This run uses the IHP SG13G2 PDK with a modified .lib file. The gates' delay, capacitance and power values were changed, so the results differ from those of the original IHP SG13G2. The other PDK files (.lef, .gds, wire RC) are unchanged.

[src/rtl/prng_lfsr_bank_if.sv]
// Valid/ready word stream carrying one random word and the channel that produced it.
interface prng_lfsr_bank_if #(
    parameter int WIDTH = 32,
    parameter int CH_W  = 2
);
    logic             out_valid;
    logic             out_ready;
    logic [WIDTH-1:0] out_data;
    logic [CH_W-1:0]  out_ch;

    modport master (output out_valid, output out_data, output out_ch, input out_ready);
    modport slave  (input out_valid, input out_data, input out_ch, output out_ready);
endinterface

[src/rtl/prng_lfsr_bank.sv]
// Bank of independent LFSRs (Fibonacci or Galois step) served round-robin
// through a single registered valid/ready output stage with zero-state protection.
module prng_lfsr_bank #(
    parameter int               WIDTH        = 32,
    parameter int               CHANNELS     = 4,
    parameter logic [WIDTH-1:0] TAPS         = WIDTH'(32'h80200003),
    parameter logic [WIDTH-1:0] DEFAULT_SEED = WIDTH'(32'h00000001),
    localparam int              CH_W         = (CHANNELS > 1) ? $clog2(CHANNELS) : 1
) (
    input  logic              clk,
    input  logic              reset_n,
    input  logic              en,
    input  logic              mode,
    input  logic              seed_load,
    input  logic [CH_W-1:0]   seed_ch,
    input  logic [WIDTH-1:0]  seed_data,
    prng_lfsr_bank_if.master  out_if,
    output logic [31:0]       word_cnt,
    output logic              lockup
);

    logic [WIDTH-1:0] state [CHANNELS];
    logic [CH_W-1:0]  ptr;

    logic [WIDTH-1:0] cur_state;
    logic [WIDTH-1:0] raw_next;
    logic [WIDTH-1:0] step_next;
    logic [WIDTH-1:0] seed_val;
    logic [CH_W-1:0]  ptr_next;
    logic             step_zero;
    logic             seed_valid;
    logic             seed_zero;
    logic             step_applied;
    logic             load;
    logic             xfer;

    always_comb begin
        cur_state = state[ptr];
        if (mode) begin
            raw_next = {cur_state[WIDTH-2:0], 1'b0} ^ (cur_state[WIDTH-1] ? TAPS : '0);
        end else begin
            raw_next = {cur_state[WIDTH-2:0], ^(cur_state & TAPS)};
        end
        step_zero  = (raw_next == '0);
        step_next  = step_zero ? DEFAULT_SEED : raw_next;

        seed_valid = seed_load && (int'(seed_ch) < CHANNELS);
        seed_zero  = seed_valid && (seed_data == '0);
        seed_val   = (seed_data == '0) ? DEFAULT_SEED : seed_data;

        load       = en && (!out_if.out_valid || out_if.out_ready);
        xfer       = out_if.out_valid && out_if.out_ready;
        // A seed write to the channel being served discards that channel's step.
        step_applied = load && !(seed_valid && (seed_ch == ptr));
        ptr_next   = (int'(ptr) == CHANNELS - 1) ? '0 : ptr + CH_W'(1);
    end

    always_ff @(posedge clk or negedge reset_n) begin
        if (!reset_n) begin
            for (int c = 0; c < CHANNELS; c++) begin
                state[c] <= DEFAULT_SEED ^ WIDTH'(c << 1);
            end
        end else begin
            for (int c = 0; c < CHANNELS; c++) begin
                if (seed_valid && (int'(seed_ch) == c)) begin
                    state[c] <= seed_val;
                end else if (load && (int'(ptr) == c)) begin
                    state[c] <= step_next;
                end
            end
        end
    end

    always_ff @(posedge clk or negedge reset_n) begin
        if (!reset_n) begin
            ptr              <= '0;
            out_if.out_valid <= 1'b0;
            out_if.out_data  <= '0;
            out_if.out_ch    <= '0;
            word_cnt         <= '0;
            lockup           <= 1'b0;
        end else begin
            if (load) begin
                out_if.out_data  <= cur_state;
                out_if.out_ch    <= ptr;
                out_if.out_valid <= 1'b1;
                ptr              <= ptr_next;
            end else if (xfer) begin
                out_if.out_valid <= 1'b0;
            end
            if (xfer) begin
                word_cnt <= word_cnt + 32'd1;
            end
            if (seed_zero || (step_applied && step_zero)) begin
                lockup <= 1'b1;
            end
        end
    end

endmodule

[src/flat_wrapper.sv]
// flat-port wrapper written by rule: the top's interface ports become plain ports
module prng_lfsr_bank_flat 
#(
    parameter int               WIDTH        = 32,
    parameter int               CHANNELS     = 4,
    parameter logic [WIDTH-1:0] TAPS         = WIDTH'(32'h80200003),
    parameter logic [WIDTH-1:0] DEFAULT_SEED = WIDTH'(32'h00000001),
    localparam int              CH_W         = (CHANNELS > 1) ? $clog2(CHANNELS) : 1
)
  (clk, reset_n, en, mode, seed_load, seed_ch, seed_data, word_cnt, lockup, out_if_out_valid, out_if_out_data, out_if_out_ch, out_if_out_ready);
  prng_lfsr_bank_if #(.WIDTH(WIDTH), .CH_W(2)) out_if_i ();
  input  logic clk;
  input  logic reset_n;
  input  logic en;
  input  logic mode;
  input  logic seed_load;
  input  logic [CH_W-1:0] seed_ch;
  input  logic [WIDTH-1:0] seed_data;
  output logic [31:0] word_cnt;
  output logic lockup;
  output wire logic [$bits(out_if_i.out_valid)-1:0] out_if_out_valid;
  output wire logic [$bits(out_if_i.out_data)-1:0] out_if_out_data;
  output wire logic [$bits(out_if_i.out_ch)-1:0] out_if_out_ch;
  input wire logic [$bits(out_if_i.out_ready)-1:0] out_if_out_ready;
  assign out_if_out_valid = out_if_i.out_valid;
  assign out_if_out_data = out_if_i.out_data;
  assign out_if_out_ch = out_if_i.out_ch;
  assign out_if_i.out_ready = out_if_out_ready;
  prng_lfsr_bank #(.WIDTH(WIDTH), .CHANNELS(CHANNELS), .TAPS(TAPS), .DEFAULT_SEED(DEFAULT_SEED)) u_core (.clk(clk), .reset_n(reset_n), .en(en), .mode(mode), .seed_load(seed_load), .seed_ch(seed_ch), .seed_data(seed_data), .out_if(out_if_i), .word_cnt(word_cnt), .lockup(lockup));
endmodule
[config.mk]
export PLATFORM = ihp-sg13g2
export DESIGN_NAME = prng_lfsr_bank_flat
export DESIGN_NICKNAME = d
export VERILOG_FILES = /design/src/rtl/prng_lfsr_bank_if.sv /design/src/rtl/prng_lfsr_bank.sv /design/src/flat_wrapper.sv
export SDC_FILE = /design/constraint.sdc
export NUM_CORES = 1
export LEC_CHECK = 0
export BUFFER_PORTS_ARGS = -buffer_cell sg13g2_buf_2
export CAP_MARGIN = 20
export CORE_MARGIN = 20
export CORE_UTILIZATION = 50
export CTS_BUF_LIST = sg13g2_buf_2 sg13g2_buf_4 sg13g2_buf_8
export DETAILED_ROUTE_END_ITERATION = 10
export LIB_FILES = /design/modified/sg13g2_stdcell_typ_1p20V_25C.lib
export PLACE_DENSITY = 0.8
export SYNTH_ARGS = -nofsm -noshare
export SYNTH_HDL_FRONTEND = slang
export SYNTH_SLANG_ARGS = --single-unit
[constraint.sdc]
create_clock -name clk -period 2.2 [get_ports clk]
set_input_delay 0.44 -clock clk [delete_from_list [all_inputs] [get_ports clk]]
set_output_delay 0.44 -clock clk [all_outputs]
set_load 0.02 [all_outputs]
[ihp-sg13g2_excerpts/config.mk]
# Some lines of ihp-sg13g2/config.mk
# A value set with ?= is a default, which the design's own settings replace.
export DONT_USE_CELLS += \
sg13g2_lgcp_1 \
sg13g2_sighold \
sg13g2_slgcp_1 \
sg13g2_dfrbp_2
export IO_PLACER_V ?= Metal2
export IO_PLACER_H ?= Metal3
export MIN_ROUTING_LAYER    ?= Metal2
export MAX_ROUTING_LAYER    ?= Metal5
[ihp-sg13g2_excerpts/tech.lef]
# Some lines of ihp-sg13g2/lef/sg13g2_tech.lef
LAYER Metal1
  TYPE ROUTING ;
  DIRECTION HORIZONTAL ;
  PITCH 0.42 ;
  WIDTH 0.16 ;
END Metal1
LAYER Metal2
  TYPE ROUTING ;
  DIRECTION VERTICAL ;
  PITCH 0.48 ;
  WIDTH 0.20 ;
END Metal2
LAYER Metal3
  TYPE ROUTING ;
  DIRECTION HORIZONTAL ;
  PITCH 0.42 ;
  WIDTH 0.20 ;
END Metal3
LAYER Metal4
  TYPE ROUTING ;
  DIRECTION VERTICAL ;
  PITCH 0.48 ;
  WIDTH 0.20 ;
END Metal4
LAYER Metal5
  TYPE ROUTING ;
  DIRECTION HORIZONTAL ;
  PITCH 0.42 ;
  WIDTH 0.20 ;
END Metal5
# Some lines of ihp-sg13g2/lef/sg13g2_stdcell.lef
SITE CoreSite
  CLASS CORE ;
  SIZE 0.48 BY 3.78 ;
END CoreSite
[ihp-sg13g2_excerpts/setRC.tcl]
# Some lines of ihp-sg13g2/setRC.tcl
# Resistance in kohm and capacitance in pF, per um of wire. Final timing uses extracted values instead.
set_layer_rc -layer Metal2 -resistance 2.53519E-03 -capacitance 1.69121E-04
set_layer_rc -layer Metal3 -resistance 1.54329E-03 -capacitance 1.82832E-04
set_layer_rc -layer Metal4 -resistance 6.31424E-04 -capacitance 1.66454E-04
set_layer_rc -layer Metal5 -resistance 6.84051E-04 -capacitance 8.57431E-05
set_wire_rc -signal -resistance 2.07259E-03 -capacitance 1.73072E-04
set_wire_rc -clock -resistance 2.48603E-03 -capacitance 1.44812E-04
[ihp-sg13g2_excerpts/modified/cells.lib]
/* Modified .lib (not the original IHP SG13G2 values) */
/* An excerpt, not the whole library; the values are the modified ones that the flow read. Cells:
   for some kinds of gate, the type with the most total area after synthesis of the first run. Some
   cells of the worst setup path after layout of the first run are included. Delay tables are given
   for some arcs of that path, cut to the rows and columns near its slews and loads. Where several
   tables fit an arc's edges, the slowest sets its delay; tables that set no delay on this path are
   left out. Further tables are examples, with their first few index points only. Other cells,
   attributes and tables are omitted. */
/* /design/modified/sg13g2_stdcell_typ_1p20V_25C.lib (modified) */
library (sg13g2_stdcell_typ_1p20V_25C) {
  delay_model : table_lookup;
  capacitive_load_unit (1,pf);
  leakage_power_unit : "1pW";
  time_unit : "1ns";
  voltage_unit : "1V";
  nom_voltage : 1.2;
  power_lut_template (POWER_7x7ds1) {
    variable_1 : input_transition_time;
    variable_2 : total_output_net_capacitance;
  }
  lu_table_template (TIMING_DELAY_7x7ds1) {
    variable_1 : input_net_transition;
    variable_2 : total_output_net_capacitance;
  }
  power_lut_template (passive_POWER_7x1ds1) {
    variable_1 : input_transition_time;
  }
  cell (sg13g2_a21oi_1) {
    area : 9.072;
    cell_leakage_power : 107.608;
    pin (Y) {
      direction : "output";
      function : "!((A1*A2)+B1)";
      max_capacitance : 0.3;
      timing () {
        related_pin : "A1";
        timing_sense : negative_unate;
        timing_type : combinational;
        cell_rise (TIMING_DELAY_7x7ds1) {
          index_1 ("0.0186, 0.0966, 0.174");
          index_2 ("0.001, 0.0234, 0.039");
          values ( \
            "0.0539467, 0.205508, 0.309046", \
            "0.083545, 0.242836, 0.346862", \
            "0.0997471, 0.27422, 0.379569" \
          );
        }
      }
    }
    pin (A1) {
      direction : "input";
      capacitance : 0.00328517;
    }
    pin (A2) {
      direction : "input";
      capacitance : 0.00332394;
    }
    pin (B1) {
      direction : "input";
      capacitance : 0.00313734;
    }
  }
  cell (sg13g2_and3_1) {
    area : 12.7008;
    cell_leakage_power : 175.994;
    pin (X) {
      direction : "output";
      function : "(A*B*C)";
      max_capacitance : 0.3;
      timing () {
        related_pin : "A";
        timing_sense : positive_unate;
        timing_type : combinational;
        cell_rise (TIMING_DELAY_7x7ds1) {
          index_1 ("0.0186, 0.0966");
          index_2 ("0.001, 0.0234");
          values ( \
            "0.0674253, 0.124131", \
            "0.091275, 0.148363" \
          );
        }
      }
    }
    pin (A) {
      direction : "input";
      capacitance : 0.00261179;
    }
    pin (B) {
      direction : "input";
      capacitance : 0.00258984;
    }
    pin (C) {
      direction : "input";
      capacitance : 0.00259815;
    }
  }
  cell (sg13g2_buf_1) {
    area : 7.2576;
    cell_leakage_power : 110.317;
    pin (X) {
      direction : "output";
      function : "A";
      max_capacitance : 0.3;
      timing () {
        related_pin : "A";
        timing_sense : positive_unate;
        timing_type : combinational;
        cell_rise (TIMING_DELAY_7x7ds1) {
          index_1 ("0.174, 0.3294");
          index_2 ("0.039, 0.0648, 0.108");
          values ( \
            "0.210056, 0.280553, 0.398323", \
            "0.241262, 0.311441, 0.429072" \
          );
        }
      }
    }
    pin (A) {
      direction : "input";
      capacitance : 0.00208232;
    }
  }
  cell (sg13g2_dfrbpq_1) {
    area : 48.9888;
    cell_leakage_power : 352.256;
    pin (Q) {
      direction : "output";
      function : "IQ";
      max_capacitance : 0.3;
      timing () {
        related_pin : "CLK";
        timing_sense : non_unate;
        timing_type : rising_edge;
        cell_rise (TIMING_DELAY_7x7ds1) {
          index_1 ("0.0186, 0.0966");
          index_2 ("0.001, 0.0234, 0.039, 0.0648");
          values ( \
            "0.204769, 0.290238, 0.346982, 0.441132", \
            "0.253987, 0.34021, 0.397106, 0.490786" \
          );
        }
      }
    }
    pin (CLK) {
      direction : "input";
      capacitance : 0.00240962;
      internal_power () {
        rise_power (passive_POWER_7x1ds1) {
          index_1 ("0.0186, 0.0966, 0.174");
          values ( \
            "0.0102735, 0.00991427, 0.00993882" \
          );
        }
      }
    }
    pin (D) {
      direction : "input";
      capacitance : 0.00123507;
    }
    pin (RESET_B) {
      direction : "input";
      capacitance : 0.00442539;
    }
    ff (IQ,IQN) {
      clear : "RESET_B'";
      clocked_on : "CLK";
      next_state : "D";
    }
  }
  cell (sg13g2_inv_1) {
    area : 5.4432;
    cell_leakage_power : 68.6735;
    pin (Y) {
      direction : "output";
      function : "!(A)";
      max_capacitance : 0.3;
      timing () {
        related_pin : "A";
        timing_sense : negative_unate;
        timing_type : combinational;
        cell_rise (TIMING_DELAY_7x7ds1) {
          index_1 ("0.0186, 0.0966");
          index_2 ("0.001, 0.0234, 0.039");
          values ( \
            "0.0252946, 0.104423, 0.157609", \
            "0.0489951, 0.156676, 0.211981" \
          );
        }
      }
    }
    pin (A) {
      direction : "input";
      capacitance : 0.00312552;
    }
  }
  cell (sg13g2_mux2_1) {
    area : 18.144;
    cell_leakage_power : 290.68;
    pin (X) {
      direction : "output";
      function : "(!S*A0)+(S*A1)";
      max_capacitance : 0.3;
      internal_power () {
        related_pin : "S";
        rise_power (POWER_7x7ds1) {
          index_1 ("0.0186, 0.0966, 0.174");
          index_2 ("0.001, 0.0234");
          values ( \
            "0.00953061, 0.00993024", \
            "0.0094347, 0.00981407", \
            "0.00940194, 0.00970697" \
          );
        }
      }
    }
    pin (A0) {
      direction : "input";
      capacitance : 0.0025303;
    }
    pin (A1) {
      direction : "input";
      capacitance : 0.002625;
    }
    pin (S) {
      direction : "input";
      capacitance : 0.00459578;
    }
  }
  cell (sg13g2_mux4_1) {
    area : 38.1024;
    pin (X) {
      direction : "output";
      function : "(A0*(!S0*!S1))+(A1*(S0*!S1))+(A2*(!S0*S1))+(A3*(S0*S1))";
      max_capacitance : 0.3;
      timing () {
        related_pin : "S0";
        timing_sense : negative_unate;
        timing_type : combinational;
        when : "(A2 * !A3 * S1)";
        cell_fall (TIMING_DELAY_7x7ds1) {
          index_1 ("0.174, 0.3294");
          index_2 ("0.0234, 0.039");
          values ( \
            "0.364228, 0.406917", \
            "0.403788, 0.446303" \
          );
        }
      }
    }
    pin (A0) {
      direction : "input";
      capacitance : 0.00253198;
    }
    pin (A1) {
      direction : "input";
      capacitance : 0.00251136;
    }
    pin (A2) {
      direction : "input";
      capacitance : 0.00253076;
    }
    pin (A3) {
      direction : "input";
      capacitance : 0.00258696;
    }
    pin (S0) {
      direction : "input";
      capacitance : 0.00750639;
    }
    pin (S1) {
      direction : "input";
      capacitance : 0.00456643;
    }
  }
  cell (sg13g2_nand2_1) {
    area : 7.2576;
    cell_leakage_power : 60.9342;
    pin (Y) {
      direction : "output";
      function : "!(A*B)";
      max_capacitance : 0.3;
      timing () {
        related_pin : "A";
        timing_sense : negative_unate;
        timing_type : combinational;
        cell_fall (TIMING_DELAY_7x7ds1) {
          index_1 ("0.174, 0.3294");
          index_2 ("0.001, 0.0234, 0.039");
          values ( \
            "0.0743232, 0.227354, 0.305315", \
            "0.0941674, 0.290585, 0.382044" \
          );
        }
      }
    }
    pin (A) {
      direction : "input";
      capacitance : 0.00230874;
    }
    pin (B) {
      direction : "input";
      capacitance : 0.0023825;
    }
  }
  cell (sg13g2_nor2_1) {
    area : 7.2576;
    cell_leakage_power : 61.3634;
    pin (Y) {
      direction : "output";
      function : "!(A+B)";
      max_capacitance : 0.3;
    }
    pin (A) {
      direction : "input";
      capacitance : 0.00270621;
    }
    pin (B) {
      direction : "input";
      capacitance : 0.00259796;
    }
  }
  cell (sg13g2_nor4_1) {
    area : 10.8864;
    pin (Y) {
      direction : "output";
      function : "!(A+B+C+D)";
      max_capacitance : 0.3;
      timing () {
        related_pin : "C";
        timing_sense : negative_unate;
        timing_type : combinational;
        cell_rise (TIMING_DELAY_7x7ds1) {
          index_1 ("0.0186, 0.0966, 0.174, 0.3294");
          index_2 ("0.001, 0.0234");
          values ( \
            "0.140589, 0.524949", \
            "0.175055, 0.562157", \
            "0.199508, 0.59741", \
            "0.235099, 0.66851" \
          );
        }
      }
    }
    pin (A) {
      direction : "input";
      capacitance : 0.00265821;
    }
    pin (B) {
      direction : "input";
      capacitance : 0.00267267;
    }
    pin (C) {
      direction : "input";
      capacitance : 0.00264537;
    }
    pin (D) {
      direction : "input";
      capacitance : 0.00252101;
    }
  }
  cell (sg13g2_nor4_2) {
    area : 21.7728;
    pin (Y) {
      direction : "output";
      function : "!(A+B+C+D)";
      max_capacitance : 0.6;
      timing () {
        related_pin : "B";
        timing_sense : negative_unate;
        timing_type : combinational;
        cell_rise (TIMING_DELAY_7x7ds1) {
          index_1 ("0.0966, 0.174");
          index_2 ("0.001, 0.0468, 0.078");
          values ( \
            "0.189752, 0.587388, 0.853619", \
            "0.213529, 0.617964, 0.884759" \
          );
        }
      }
    }
    pin (A) {
      direction : "input";
      capacitance : 0.0051254;
    }
    pin (B) {
      direction : "input";
      capacitance : 0.00508827;
    }
    pin (C) {
      direction : "input";
      capacitance : 0.00504813;
    }
    pin (D) {
      direction : "input";
      capacitance : 0.00492523;
    }
  }
  cell (sg13g2_o21ai_1) {
    area : 9.072;
    cell_leakage_power : 100.046;
    pin (Y) {
      direction : "output";
      function : "!((A1+A2)*B1)";
      max_capacitance : 0.3;
      timing () {
        related_pin : "A2";
        timing_sense : negative_unate;
        timing_type : combinational;
        cell_rise (TIMING_DELAY_7x7ds1) {
          index_1 ("0.0186, 0.0966, 0.174");
          index_2 ("0.001, 0.0234");
          values ( \
            "0.0538051, 0.199055", \
            "0.0808656, 0.231833", \
            "0.0998586, 0.263851" \
          );
        }
      }
      internal_power () {
        related_pin : "B1";
        rise_power (POWER_7x7ds1) {
          index_1 ("0.0186, 0.0966, 0.174");
          index_2 ("0.001, 0.0234");
          values ( \
            "0.00101842, 0.00132726", \
            "0.000926194, 0.00118532", \
            "0.00101536, 0.00109833" \
          );
        }
      }
    }
    pin (A1) {
      direction : "input";
      capacitance : 0.00300068;
    }
    pin (A2) {
      direction : "input";
      capacitance : 0.00297313;
    }
    pin (B1) {
      direction : "input";
      capacitance : 0.00285657;
    }
  }
  cell (sg13g2_or3_1) {
    area : 12.7008;
    cell_leakage_power : 71.9346;
    pin (X) {
      direction : "output";
      function : "(A+B+C)";
      max_capacitance : 0.3;
      timing () {
        related_pin : "A";
        timing_sense : positive_unate;
        timing_type : combinational;
        cell_rise (TIMING_DELAY_7x7ds1) {
          index_1 ("0.0186, 0.0966");
          index_2 ("0.001, 0.0234, 0.039");
          values ( \
            "0.0813411, 0.166568, 0.221643", \
            "0.132857, 0.218581, 0.273605" \
          );
        }
      }
    }
    pin (A) {
      direction : "input";
      capacitance : 0.00212727;
    }
    pin (B) {
      direction : "input";
      capacitance : 0.00207266;
    }
    pin (C) {
      direction : "input";
      capacitance : 0.00197053;
    }
  }
  cell (sg13g2_xnor2_1) {
    area : 14.5152;
    cell_leakage_power : 149.971;
    pin (Y) {
      direction : "output";
      function : "!(A^B)";
      max_capacitance : 0.3;
      timing () {
        related_pin : "A";
        timing_sense : non_unate;
        timing_type : combinational;
        cell_rise (TIMING_DELAY_7x7ds1) {
          index_1 ("0.0186, 0.0966");
          index_2 ("0.001, 0.0234");
          values ( \
            "0.0505884, 0.173366", \
            "0.0762022, 0.203282" \
          );
        }
      }
    }
    pin (A) {
      direction : "input";
      capacitance : 0.00500339;
    }
    pin (B) {
      direction : "input";
      capacitance : 0.0045286;
    }
  }
}
Results with the modified .lib:
* Word level (Yosys, flattened, before mapping)
Cells that the tools add are included.
** Word-level totals
- Bits in latches :: 0
- Flip-flop bits (word level) :: 198
- RAM bits :: 0
- Memory bits (read-only) :: 0
- Logic and storage cells :: 68
- Memories kept :: 0
** Operators by class
- Eq/ne operators :: 7
- Divide/modulo/power cells :: 0
- Reduce and logical (&&, ||, !) cells :: 28
- $mul :: 0
- Magnitude comparators :: 1
- Muxes and demuxes :: 18
- Shifts and indexed selects :: 0
- Bitwise logic cells :: 2
- $add $sub $neg :: 2
** Operators with widths (count)
- $mux 32 :: 14
- $bmux 32 s2 :: 1
- $logic_not 32->1 :: 2
- $add 32x1->32 const B :: 1
- $reduce_xor 32->1 :: 1
- $xor 32x32->32 :: 1
- $logic_and 1x1->1 :: 14
- $reduce_bool 2->1 :: 5
- $eq 2x2->1 const B :: 4
- $eq 2x1->1 const B :: 2
- $logic_not 2->1 :: 2
- $ge 3x3->1 const B :: 1
- $not 2->3 :: 1
- $add 2x1->2 const B :: 1
- $eq 2x2->1 :: 1
- $logic_not 1->1 :: 2
- $logic_or 1x1->1 :: 2
- $mux 1 :: 2
- $mux 2 :: 1

* Longest topological paths before layout
Gate-level depths: netlist of the first run.
- Depth after elaboration :: 11
- Depth in mapped cells :: 11
- Depth with buffers taken out :: 6

* Worst setup path before layout of the first run
Ideal clock, no wire load.
- Kind :: register to register
- Start :: reg u_core.ptr[1]
- End :: reg u_core.lockup
- Setup slack :: 0.391 ns
- Data arrival time :: 1.641 ns
- Setup time :: 0.168 ns
- Stages on the path, launching flop included :: 9
- Buffers on the path :: 2
- Path through :: dfrbpq_1 > buf_8 > buf_4 > mux4_1 > nor4_1 > nand2_1 > nor4_1 > nand4_1 > o21ai_1
** Between the ends
- Cells in the longest elaborated chain, start to end :: 10
** Ends and longest elaborated chain
- start, declared :: line prng_lfsr_bank.sv:23 : logic [CH_W-1:0] ptr;
- start signal, assigned :: line prng_lfsr_bank.sv:87 : ptr <= ptr_next;
- branches (longest 8 deep; another with $bmux 32 s2)
- $logic_and 1x1->1 * :: line prng_lfsr_bank.sv:94 : if (seed_zero || (step_applied && step_zero)) begin
- $logic_or 1x1->1 * :: line prng_lfsr_bank.sv:94
- end signal, assigned :: line prng_lfsr_bank.sv:81 : lockup <= 1'b0;
- end signal, assigned :: line prng_lfsr_bank.sv:95 : lockup <= 1'b1;
- end, declared :: line prng_lfsr_bank.sv:19 : output logic lockup
Every way passes the cells marked *. The select of a mux whose other input is x is not followed.
A chain may end at the register's enable or synchronous reset.

* Worst setup path in the final report of the first run
Same ends and word-level chain as after synthesis.

* The excerpt's cells in the synthesized netlist of the first run
** Cells by type
- dfrbpq_1 :: count 198, area of all instances 9699.8 um2
- mux2_1 :: count 110, area of all instances 1995.8 um2
- mux4_1 :: count 32, area of all instances 1219.3 um2
- o21ai_1 :: count 87, area of all instances 789.3 um2
- a21oi_1 :: count 64, area of all instances 580.6 um2
- nor2_1 :: count 73, area of all instances 529.8 um2
- nand2_1 :: count 66, area of all instances 479.0 um2
- buf_1 :: count 53, area of all instances 384.7 um2
- xnor2_1 :: count 26, area of all instances 377.4 um2
- inv_1 :: count 42, area of all instances 228.6 um2
- nor4_1 :: count 16, area of all instances 174.2 um2
- and3_1 :: count 5, area of all instances 63.5 um2
- nor4_2 :: count 1, area of all instances 21.8 um2
- or3_1 :: count 1, area of all instances 12.7 um2
- types not in the excerpt (16) :: count 110, area of all instances 1199.9 um2
- total :: count 884, area of all instances 17756.3 um2

* Cell delays on the worst setup path of the routed design of the first run
Extracted parasitics: loads include the wires, and delays are computed at the effective capacitance, not at the whole load.
** Start of the path
- Kind :: register to register
- Clock arrival at the launching flip-flop :: 0.2904 ns
** Arc by arc
- dfrbpq_1 :: pins CLK->Q, edge in and out rise->rise, input wire delay 0.0000 ns, input slew 0.0265 ns, load 0.0360 pF, cell delay 0.3405 ns
- buf_1 :: pins A->X, edge in and out rise->rise, input wire delay 0.0010 ns, input slew 0.1979 ns, load 0.0656 pF, cell delay 0.2864 ns
- mux4_1 :: pins S0->X, edge in and out rise->fall, input wire delay 0.0018 ns, input slew 0.2656 ns, load 0.0289 pF, cell delay 0.4024 ns
- nor4_1 :: pins C->Y, edge in and out fall->rise, input wire delay 0.0002 ns, input slew 0.1248 ns, load 0.0029 pF, cell delay 0.2171 ns
- nand2_1 :: pins A->Y, edge in and out rise->fall, input wire delay 0.0000 ns, input slew 0.1784 ns, load 0.0125 pF, cell delay 0.1539 ns
- nor4_2 :: pins B->Y, edge in and out fall->rise, input wire delay 0.0002 ns, input slew 0.1213 ns, load 0.0072 pF, cell delay 0.2514 ns
- nand4_1 :: pins B->Y, edge in and out rise->fall, input wire delay 0.0000 ns, input slew 0.2040 ns, load 0.0036 pF, cell delay 0.1632 ns
- o21ai_1 :: pins A2->Y, edge in and out fall->rise, input wire delay 0.0000 ns, input slew 0.1304 ns, load 0.0034 pF, cell delay 0.1060 ns
** At the end point
- Data arrival time :: 2.2146 ns
- Required time :: 2.3320 ns
- Setup slack :: 0.1174 ns

Results with the modified .lib:
==> key figures, run 1 <==
Timing
  • Setup TNS: 0 ns
  • Clk_skew: 0.0167 ns
  • RSZ-0062 raised after global routing: no
  • Setup ws final: 0.117 ns
  • Final setup viols: 0
  • Max-fanout violation count: 1
  • Least-Margin Pin Slew: 0.579 ns
  • Fmax: 0.480 GHz
  • Max-slew violations: 0
  • Min Tclk post-route: 2.08 ns
  • Slew margin rel.: 76.9%
  • Final hold slack: between 0.3 and 0.4 ns
  • Final Hold Fails: 0
  • Crit share post-route: ~95%

Routing
  • Routed wire length: 37200 um
  • Remaining DRCs: 0
  • Via Count: a little under 8000
  • Iter 0 DRT Violations: 515
  • DR WL/cell: 33.3 um
  • Via-to-Cell Ratio: between 6 and 7
  • Metal3 Wirelength: 17000 um
  • Top sig layer: Metal5
  • Metal4 routed WL: 1430 um
  • Final ANT Viol Nets: 0
  • 1st-pass router iterations: 4
  • DRT Metal2 WL: between 15000 and 20000 um

Power
  • Leak pwr: ~1100 nW
  • Peak VDD IR: 0.00667 V
  • PwrDens: 644 nW/um2

Clock tree
  • TritonCTS buffer count: between 40 and 50
  • Worst skew pair latency: around 0.3 ns
  • Post-CTS setup buffer count: 0
  • Root buffer cell: buf_8
  • CTS max path bufs: 3
  • Max H-tree Level: 5
  • Clk sinks: ~200
  • Clk slew on worst S/H paths: 0.03 ns
  • CTS tree: built

Setup path
  • Maximum fanout along the worst path: 6
  • Worst EP arrival: 2.21 ns
  • WP data required: around 2.3 ns
  • Setup crit end kind: flop
  • Worst setup SP type: flop
  • Crit path kind: flop to flop

Die
  • Die area: 52200 um2
  • Die width: ~230 um
  • Rows: 49
  • Core footprint: between 30000 and 40000 um2
  • Tapcells: 0
  • Initial Util: 51.0%
  • IO Count: 108
  • DIE HEIGHT: 228 um

Yosys
  • Area leader, netlist: dfrbpq_1
  • Synthesis warning total: 1
  • Mapped Cells: 884
  • Post-synthesis cell type count: 30
  • Yosys top cell area share: between 50% and 60%
  • Area of the mapped netlist: roughly 18000 um2
  • Largest cells by area after synthesis: dfrbpq_1 55%, mux2_1 11%, mux4_1 6.9%
  • Seq/Total Area, Yosys: 54.6%
  • Synthesized flop and latch total: 198
  • Syn Nets: 924
  • Mean Syn Cell Area: roughly 20 um2

Final layout
  • Design Area, Final: between 20000 and 25000 um2
  • Most frequent cells in the layout: 198 x dfrbpq_1, 129 x buf_2, 119 x buf_1
  • Fraction of layout cells with a size suffix above 1: 16.4%
  • Filler-free cell count of the finished design: ~1100
  • Fillers: 1754
  • NumNets Final: between 1000 and 1500
  • Register area: approximately 9700 um2
  • Ant. Diodes: 0
  • Area grow syn2layout: 15.4%
  • Footprint of the multi-input gates: 7330 um2
  • Most common cell after layout, fill and taps aside: dfrbpq_1

GRT
  • Vias in the first global route: 7906
  • Initial antenna violation count: 0
  • Gr ovfl total: 0
  • GR Util All Layers: 9.52%
  • Largest net degree at the start of global routing: 17
  • Global-route wire length before repair: 57500 um

Place
  • Placed Area: roughly 19000 um2
  • Gp weighted congestion: just over 0.5
  • Cells after DPL: about 1100
  • DP HPWL: 28500 um
  • Pre-CTS WS: 0.0757 ns
  • Port buffer count: 107

Worst hold path
  • Worst min-delay path class: flop to flop

Outcome
  • Failing checks: fanout limit
  • Status: finished with violations

Flow run
  • MaxCap Viol Count: 0
-- flip-flops by register name, indices dropped and copies added, names as in the netlist --
name	flops
u_core.out_if.out_ch	2
u_core.state	128
u_core.word_cnt	32
u_core.out_if.out_data	32
u_core.lockup	1
u_core.ptr	2
u_core.out_if.out_valid	1
-- cells by family after synthesis --
| kind of cell | Yosys count | share of synthesized area (%) |
|---|---|---|
| multiplexers | 142 | 18.1 |
| AND/OR/NAND/NOR | 213 | 10.0 |
| buffers and inverters | 106 | 4.16 |
| XOR/XNOR | 40 | 3.27 |
| flip-flops | 198 | 54.6 |
| AO/OA/AOI/OAI | 185 | 9.81 |
-- per-stage QoR --
stage / power (W) / util, %
2_1_floorplan: 0.00980 / -
3_3_place_gp: 0.0110 / 55.3
3_5_place_dp: 0.0111 / 55.3
4_1_cts: 0.0132 / 58.7
5_1_grt: 0.0139 / 58.8
6_report: 0.0132 / 58.8
-- Yosys cell counts (all sizes together) --
| master | number |
|---|---|
| mux2 | 110 |
| mux4 | 32 |
| nor3 | 6 |
| nand3 | 18 |
| a22oi | 33 |
| inv | 42 |
| xor2 | 14 |
| dfrbpq | 198 |
| nor4 | 17 |
| nor2b | 4 |
| nand2 | 67 |
| and4 | 1 |
| and3 | 5 |
| and2 | 3 |
| a221oi | 1 |
| a21oi | 64 |
| nand4 | 13 |
| buf | 64 |
| xnor2 | 26 |
| nand3b | 1 |
| o21ai | 87 |
| nor2 | 74 |
| or3 | 1 |
| nand2b | 3 |
-- cell type report --
| cell class | count | area share [%] |
|---|---|---|
| multi-input combinational | 580 | 35.8 |
| clock buffer | 55 | 5.91 |
| inverter | 42 | 1.12 |
| timing repair buffer | 244 | 9.85 |
| sequential | 198 | 47.3 |
-- per-layer routing --
| layer | up-vias | global-route usage [%] |
|---|---|---|
| Metal1 | 3805 | - |
| Metal2 | 3647 | 23.3 |
| Metal3 | 237 | 15.4 |
| Metal4 | 8 | 0.237 |
| Metal5 | - | 0 |
-- worst paths after layout --
kind	startpoint	end	slack (ns)	cells after the start
setup / recovery	u_core.ptr[1]	u_core.lockup	0.12	7
hold / removal	u_core.word_cnt[31]	u_core.word_cnt[31]	0.34	1
setup reg to reg	u_core.ptr[1]	u_core.lockup	0.12	7
hold reg to reg	u_core.word_cnt[31]	u_core.word_cnt[31]	0.34	1
max in group asynchronous	reset_n	u_core.word_cnt[21]	1.09	4
min in group asynchronous	reset_n	u_core.out_if.out_data[10]	0.56	2
-- worst max-delay path: stages, from the launching register on --
cell and delay (ns):
dfrbpq_1 0.34, buf_1 0.29, mux4_1 0.40, nor4_1 0.22, nand2_1 0.15, nor4_2 0.25, nand4_1 0.16, o21ai_1 0.11
-- where the power goes --
part           total, W  switching, W  internal [W]
combinational   0.00419       0.00225       0.00193
clock           0.00199      0.000916       0.00108
sequential      0.00702      0.000568       0.00645
total            0.0132       0.00374       0.00946
-- timing repair --
item,in CTS,in global routing
setup endpoints to repair,0,3
endpoints found under the hold margin,0,0
hold buffers,0,0
resized for setup,0,2
No activity file was read; power rests on OpenSTA's default activity.
==> run 2, diff against run 1 <==
clock period = 2.1 ns   (was 2.2 ns; I/O delays follow)
Results with the modified .lib:
==> run 2 against run 1 <==
Effect of this change:
- the run still ends with fanout limit unresolved
- sequential cell count unchanged
- clock power up 7%
- sequential power up 4.6%
- final area up 0.78%
- register-to-register slack worse by 0.02 ns
- core utilization up 0.46 points
- largest cell class unchanged
==> key figures, run 2 (synthesis results as in run 1) <==
Outcome
  • Status: finished with violations
  • Failing checks: fanout limit

Setup path
  • Worst EP arrival: between 2 and 2.5 ns
  • R2R setup slack: 0.09 ns
  • Reg2reg start: u_core.ptr[1]
  • WP data required: 2.22 ns
  • R2R cell count: 8
  • RR Endpoint: u_core.lockup
  • Crit path kind: flop to flop
  • Maximum fanout along the worst path: 8
  • Worst setup SP type: flop
  • Setup crit end kind: flop

GRT
  • Global-route wire length before repair: between 50000 and 60000 um
  • Largest net degree at the start of global routing: 17
  • GR Util All Layers: 9.65%
  • Gr ovfl total: 0
  • Initial antenna violation count: 0
  • Vias in the first global route: 8000

Routing
  • Routed wire length: 38100 um
  • Via Count: roughly 8000
  • Final ANT Viol Nets: 0
  • 1st-pass router iterations: 5
  • Via-to-Cell Ratio: just under 7
  • Iter 0 DRT Violations: 494
  • DR WL/cell: 33.6 um
  • Remaining DRCs: 0

Timing
  • Final setup viols: 0
  • Slew margin rel.: 81.5%
  • Max-slew violations: 0
  • Min Tclk post-route: 2.01 ns
  • Setup TNS: 0 ns
  • Max-fanout violation count: 1
  • Crit share post-route: 95.5%
  • Final Hold Fails: 0
  • Clk_skew: 0.00743 ns
  • Least-Margin Pin Slew: 0.465 ns
  • Fmax: between 0.4 and 0.5 GHz
  • Setup ws final: between 0.09 and 0.1 ns

Power
  • Sequential share of power: 52.6%
  • Power Total: 0.0139 W
  • Logic pwr share: 32.2%
  • Net Sw Frac: 28.6%
  • Leak pwr: 1130 nW
  • Peak VDD IR: 0.0119 V
  • Sw power: 0.00399 W
  • PwrDens: 675 nW/um2
  • Clock Power Share: 15.2%
  • Int Power: ~0.01 W

Place
  • Gp weighted congestion: roughly 0.51
  • Port buffer count: 107
  • DP HPWL: 28700 um
  • Pre-CTS WS: -0.0342 ns

Die
  • Die area: 52200 um2
  • Initial Util: around 51%
  • Die width: around 230 um
  • IO Count: ~110
  • DIE HEIGHT: about 230 um
  • Rows: between 40 and 50
  • Core footprint: 34900 um2
  • Tapcells: 0

Final layout
  • Max reg flops: approximately 130
  • NumNets Final: 1169
  • Area grow syn2layout: 16.3%
  • Ant. Diodes: 0
  • Fraction of layout cells with a size suffix above 1: 16.7%
  • Most common cell after layout, fill and taps aside: dfrbpq_1
  • Biggest register: u_core.state
  • Most frequent cells in the layout: 198 x dfrbpq_1, 129 x buf_2, 129 x buf_1
  • Largest registers: u_core.state x128, u_core.out_if.out_data x32, u_core.word_cnt x32

Worst hold path
  • Hold EP: u_core.state[1]
  • Hold_sp: seed_data[1]
  • Hold path depth: 2
  • Worst min-delay path class: input pin to flop

Clock tree
  • Max H-tree Level: 5
  • CTS tree: built
  • CTS max path bufs: 3
  • Clk sinks: roughly 200
  • Clk slew on worst S/H paths: 0.03 ns
  • Worst skew pair latency: 0.30 ns
  • Root buffer cell: buf_8
  • Hold Buf Count CTS: 0
  • TritonCTS buffer count: 49

Flow run
  • MaxCap Viol Count: 0
-- run 2: changes by cell type in the layout (fill, tap and decap cells not counted), sizes merged --
cell and change:
buf +14
-- run 2: power by group through the flow --
stage          Clock, W  Sequential, W  Combinational [W]
6_report        0.00212        0.00734            0.00448
5_1_grt         0.00229        0.00744            0.00488
4_1_cts         0.00213        0.00733            0.00439
3_5_place_dp          0        0.00735            0.00434
3_3_place_gp          0        0.00734            0.00418
2_1_floorplan         0        0.00735            0.00292
-- run 2: area by class of cell --
| type | count | area, um2 |
|---|---|---|
| Multi-Input combinational cell | 580 | 7340 |
| Sequential cell | 198 | 9700 |
| Inverter | 42 | 229 |
| Clock buffer | 55 | 1210 |
| Fill cell | 1703 | 14200 |
| Timing Repair Buffer | 258 | 2170 |
-- run 2: per-stage QoR --
| step | utilization, % | area, um2 | std cells | hold WS [ns] |
|---|---|---|---|---|
| finish | 59.2 | 20600 | 1133 | 0.320 |
| global route | 59.2 | 20600 | 1133 | 0.302 |
| global placement | 55.5 | 19300 | 1067 | 0.328 |
| CTS | 59.0 | 20500 | 1122 | 0.299 |
| detailed placement | 55.5 | 19300 | 1067 | 0.328 |
| floorplan | - | 17800 | 884 | 0.361 |
-- run 2: what timing repair did --
| action | 4_1_cts | 5_1_grt |
|---|---|---|
| gates resized for setup | 1 | 2 |
| setup buffers | 0 | 11 |
| endpoints found under the setup margin | 1 | 5 |
| pin swaps | 0 | 1 |
-- run 2: routing by layer --
metal	wire length, um	up-vias	track usage [%]
Metal1	-	3834	-
Metal2	18800	3749	23.3
Metal3	17800	248	15.9
Metal4	1460	0	0.0931
Metal5	0	-	0
-- run 2: how the worst max path moves through the flow --
stage / to / from
floorplan: u_core.lockup / u_core.ptr[1]
global placement: u_core.lockup / u_core.ptr[1]
detailed placement: u_core.lockup / u_core.ptr[1]
CTS: u_core.lockup / u_core.ptr[0]
global route: u_core.lockup / u_core.ptr[0]
finish: u_core.lockup / u_core.ptr[1]
-- run 2: worst max-delay path: stages, from the launching register on --
cell,delay [ns]
dfrbpq_1,0.28
buf_8,0.13
buf_4,0.14
mux4_1,0.34
nor4_1,0.23
nand2_1,0.17
nor4_2,0.26
nand4_1,0.17
o21ai_1,0.10
==> run 3, diff against run 2 <==
CORE_ASPECT_RATIO = 1.2   (was default)
Results with the modified .lib:
==> run 3 against run 2 <==
Effect of this change:
- the run still ends with fanout limit unresolved
- setup slack lost 0.047 ns
- cell count is essentially flat
- clock-buffer cell count is the same
- sequential power is essentially flat
- clock power is essentially flat
- non-clock buffer count shrank 1
- worst hold slack lost 0.0019 ns
- maximum frequency shrank 2.3%
- combinational power grew 0.9%
- via count shrank 0.51%
- critical endpoint unchanged
- largest power group unchanged
==> key figures, run 3 (synthesis results as in run 1) <==
Final layout
  • Fillers: 1707
  • NumNets Final: 1168
  • Most common cell after layout, fill and taps aside: dfrbpq_1
  • Max reg flops: 128
  • Fraction of layout cells with a size suffix above 1: 17.8%
  • Largest registers: u_core.state x128, u_core.out_if.out_data x32, u_core.word_cnt x32
  • Ant. Diodes: 0
  • Biggest register: u_core.state
  • Most frequent cells in the layout: 197 x dfrbpq_1, 134 x buf_2, 117 x buf_1
  • Area grow syn2layout: 16.8%

GRT
  • Initial antenna violation count: 0
  • Metal3 GRT Util: about 14%
  • Metal4 usage: 0.0420%
  • GRT Max-Usage Layer: Metal2
  • Vias in the first global route: 7905
  • Gr ovfl total: 0
  • GRT Metal2 Usage: ~24%
  • GR Util All Layers: a little under a tenth
  • Largest net degree at the start of global routing: 17
  • Global-route wire length before repair: between 50000 and 60000 um

Routing
  • Iter 0 DRT Violations: 535
  • Remaining DRCs: 0
  • Via Count: 7791
  • DR WL/cell: roughly 33 um
  • Routed wire length: 37300 um
  • Final ANT Viol Nets: 0
  • 1st-pass router iterations: 4
  • Via-to-Cell Ratio: 6.88

Setup path
  • Worst setup SP type: flop
  • Reg2reg start: u_core.ptr[1]
  • Crit path kind: flop to flop
  • R2R setup slack: slightly below 0.05 ns
  • Maximum fanout along the worst path: 8
  • Setup crit end kind: flop
  • WP data required: 2.22 ns
  • RR Endpoint: u_core.lockup
  • R2R cell count: 8
  • Worst EP arrival: 2.17 ns

Die
  • Tapcells: 0
  • Initial Util: 51.6%
  • DIE HEIGHT: 246 um
  • Rows: 53
  • Die width: around 210 um
  • Core footprint: 34400 um2
  • Die area: 52300 um2
  • IO Count: 108

Worst hold path
  • Worst min-delay path class: input pin to flop
  • Hold EP: u_core.state[34]
  • Hold_sp: seed_data[2]
  • Hold path depth: 2

Power
  • Peak VDD IR: between 0.007 and 0.008 V
  • Sw power: 0.00398 W
  • Leak pwr: around 1100 nW
  • Clock Power Share: 15.0%
  • PwrDens: 674 nW/um2
  • Sequential share of power: 52.6%
  • Net Sw Frac: 28.5%
  • Logic pwr share: 32.3%
  • Power Total: around 0.014 W
  • Int Power: 0.00999 W

Clock tree
  • Hold Buf Count CTS: 0
  • Root buffer cell: buf_8
  • Worst skew pair latency: approximately 0.29 ns
  • CTS tree: built
  • Max H-tree Level: 5
  • Clk slew on worst S/H paths: 0.03 ns
  • TritonCTS buffer count: 49
  • Clk sinks: 198
  • CTS max path bufs: 3

Timing
  • Clk_skew: 0.00828 ns
  • Min Tclk post-route: 2.05 ns
  • Setup ws final: between 0.04 and 0.05 ns
  • Max-slew violations: 0
  • Fmax: approximately 0.49 GHz
  • Least-Margin Pin Slew: 0.433 ns
  • Final setup viols: 0
  • Final Hold Fails: 0
  • Crit share post-route: 97.7%
  • Slew margin rel.: between 80 and 90%
  • Max-fanout violation count: 1

Place
  • Port buffer count: between 100 and 150
  • Pre-CTS WS: 0.0420 ns
  • Gp weighted congestion: 0.529
  • DP HPWL: 28100 um

Flow run
  • MaxCap Viol Count: 0

Outcome
  • Status: finished with violations
  • Failing checks: fanout limit
run 3: cell types whose count changed in the layout (fill, tap and decap cells not counted), sizes merged:
cell / delta
buf: -1
run 3: worst max path at each step:
stage | startpoint | to | slack (ns) | depth (start not counted)
finish | u_core.ptr[1] | u_core.lockup | 0.05 | 8
global route | u_core.ptr[1] | u_core.lockup | -0.07 | 8
CTS | u_core.ptr[1] | u_core.lockup | 0.03 | 8
detailed placement | u_core.ptr[1] | u_core.lockup | 0.04 | 8
global placement | out_if_out_ready | u_core.state[105] | 0.07 | 9
floorplan | u_core.ptr[1] | u_core.lockup | 0.29 | 8
run 3: metal layers:
metal,routed length [um],vias to the layer above,part of all wire [%]
Metal1,-,3833,-
Metal2,19600,3723,53
Metal3,16200,231,43
Metal4,1440,4,3.9
Metal5,42,-,0.11
run 3: area by class of cell:
| cell class | count | area, um2 | area share, % |
|---|---|---|---|
| flip-flops and latches | 198 | 9700 | 46.8 |
| multi-input cells | 580 | 7340 | 35.4 |
| repair buffers | 257 | 2260 | 10.9 |
| clock buffers | 55 | 1210 | 5.84 |
| inverters | 42 | 229 | 1.10 |
run 3: power by group through the flow:
| stage | Clock, W | Sequential (W) | Combinational [W] |
|---|---|---|---|
| final | 0.00210 | 0.00735 | 0.00452 |
| after global routing | 0.00227 | 0.00746 | 0.00493 |
| after CTS | 0.00210 | 0.00735 | 0.00448 |
| after detailed placement | 0 | 0.00737 | 0.00442 |
| after global placement | 0 | 0.00733 | 0.00429 |
| after floorplan | 0 | 0.00735 | 0.00292 |
run 3: critical path, cell delays in order (launching register included):
cell and delay [ns]:
dfrbpq_1 0.29, buf_4 0.19, buf_2 0.16, mux4_1 0.30
nor4_2 0.25, nand2_1 0.16, nor4_2 0.27, nand4_1 0.16
o21ai_1 0.10
run 3: per-stage QoR:
step	area (um2)	hold slack [ns]	std cells	utilization, %	setup TNS (ns)
floorplan	17800	0.361	884	-	0
global placement	19500	0.326	1077	56.6	0
detailed placement	19500	0.330	1077	56.6	0
CTS	20700	0.295	1132	60.2	0
global route	20700	0.306	1132	60.2	-0.0889
finish	20700	0.318	1132	60.2	0
run 3: what timing repair did:
action	in CTS	in global routing
endpoints found under the hold margin	0	0
setup buffers	0	0
gates resized for setup	0	5
endpoints found under the setup margin	0	27
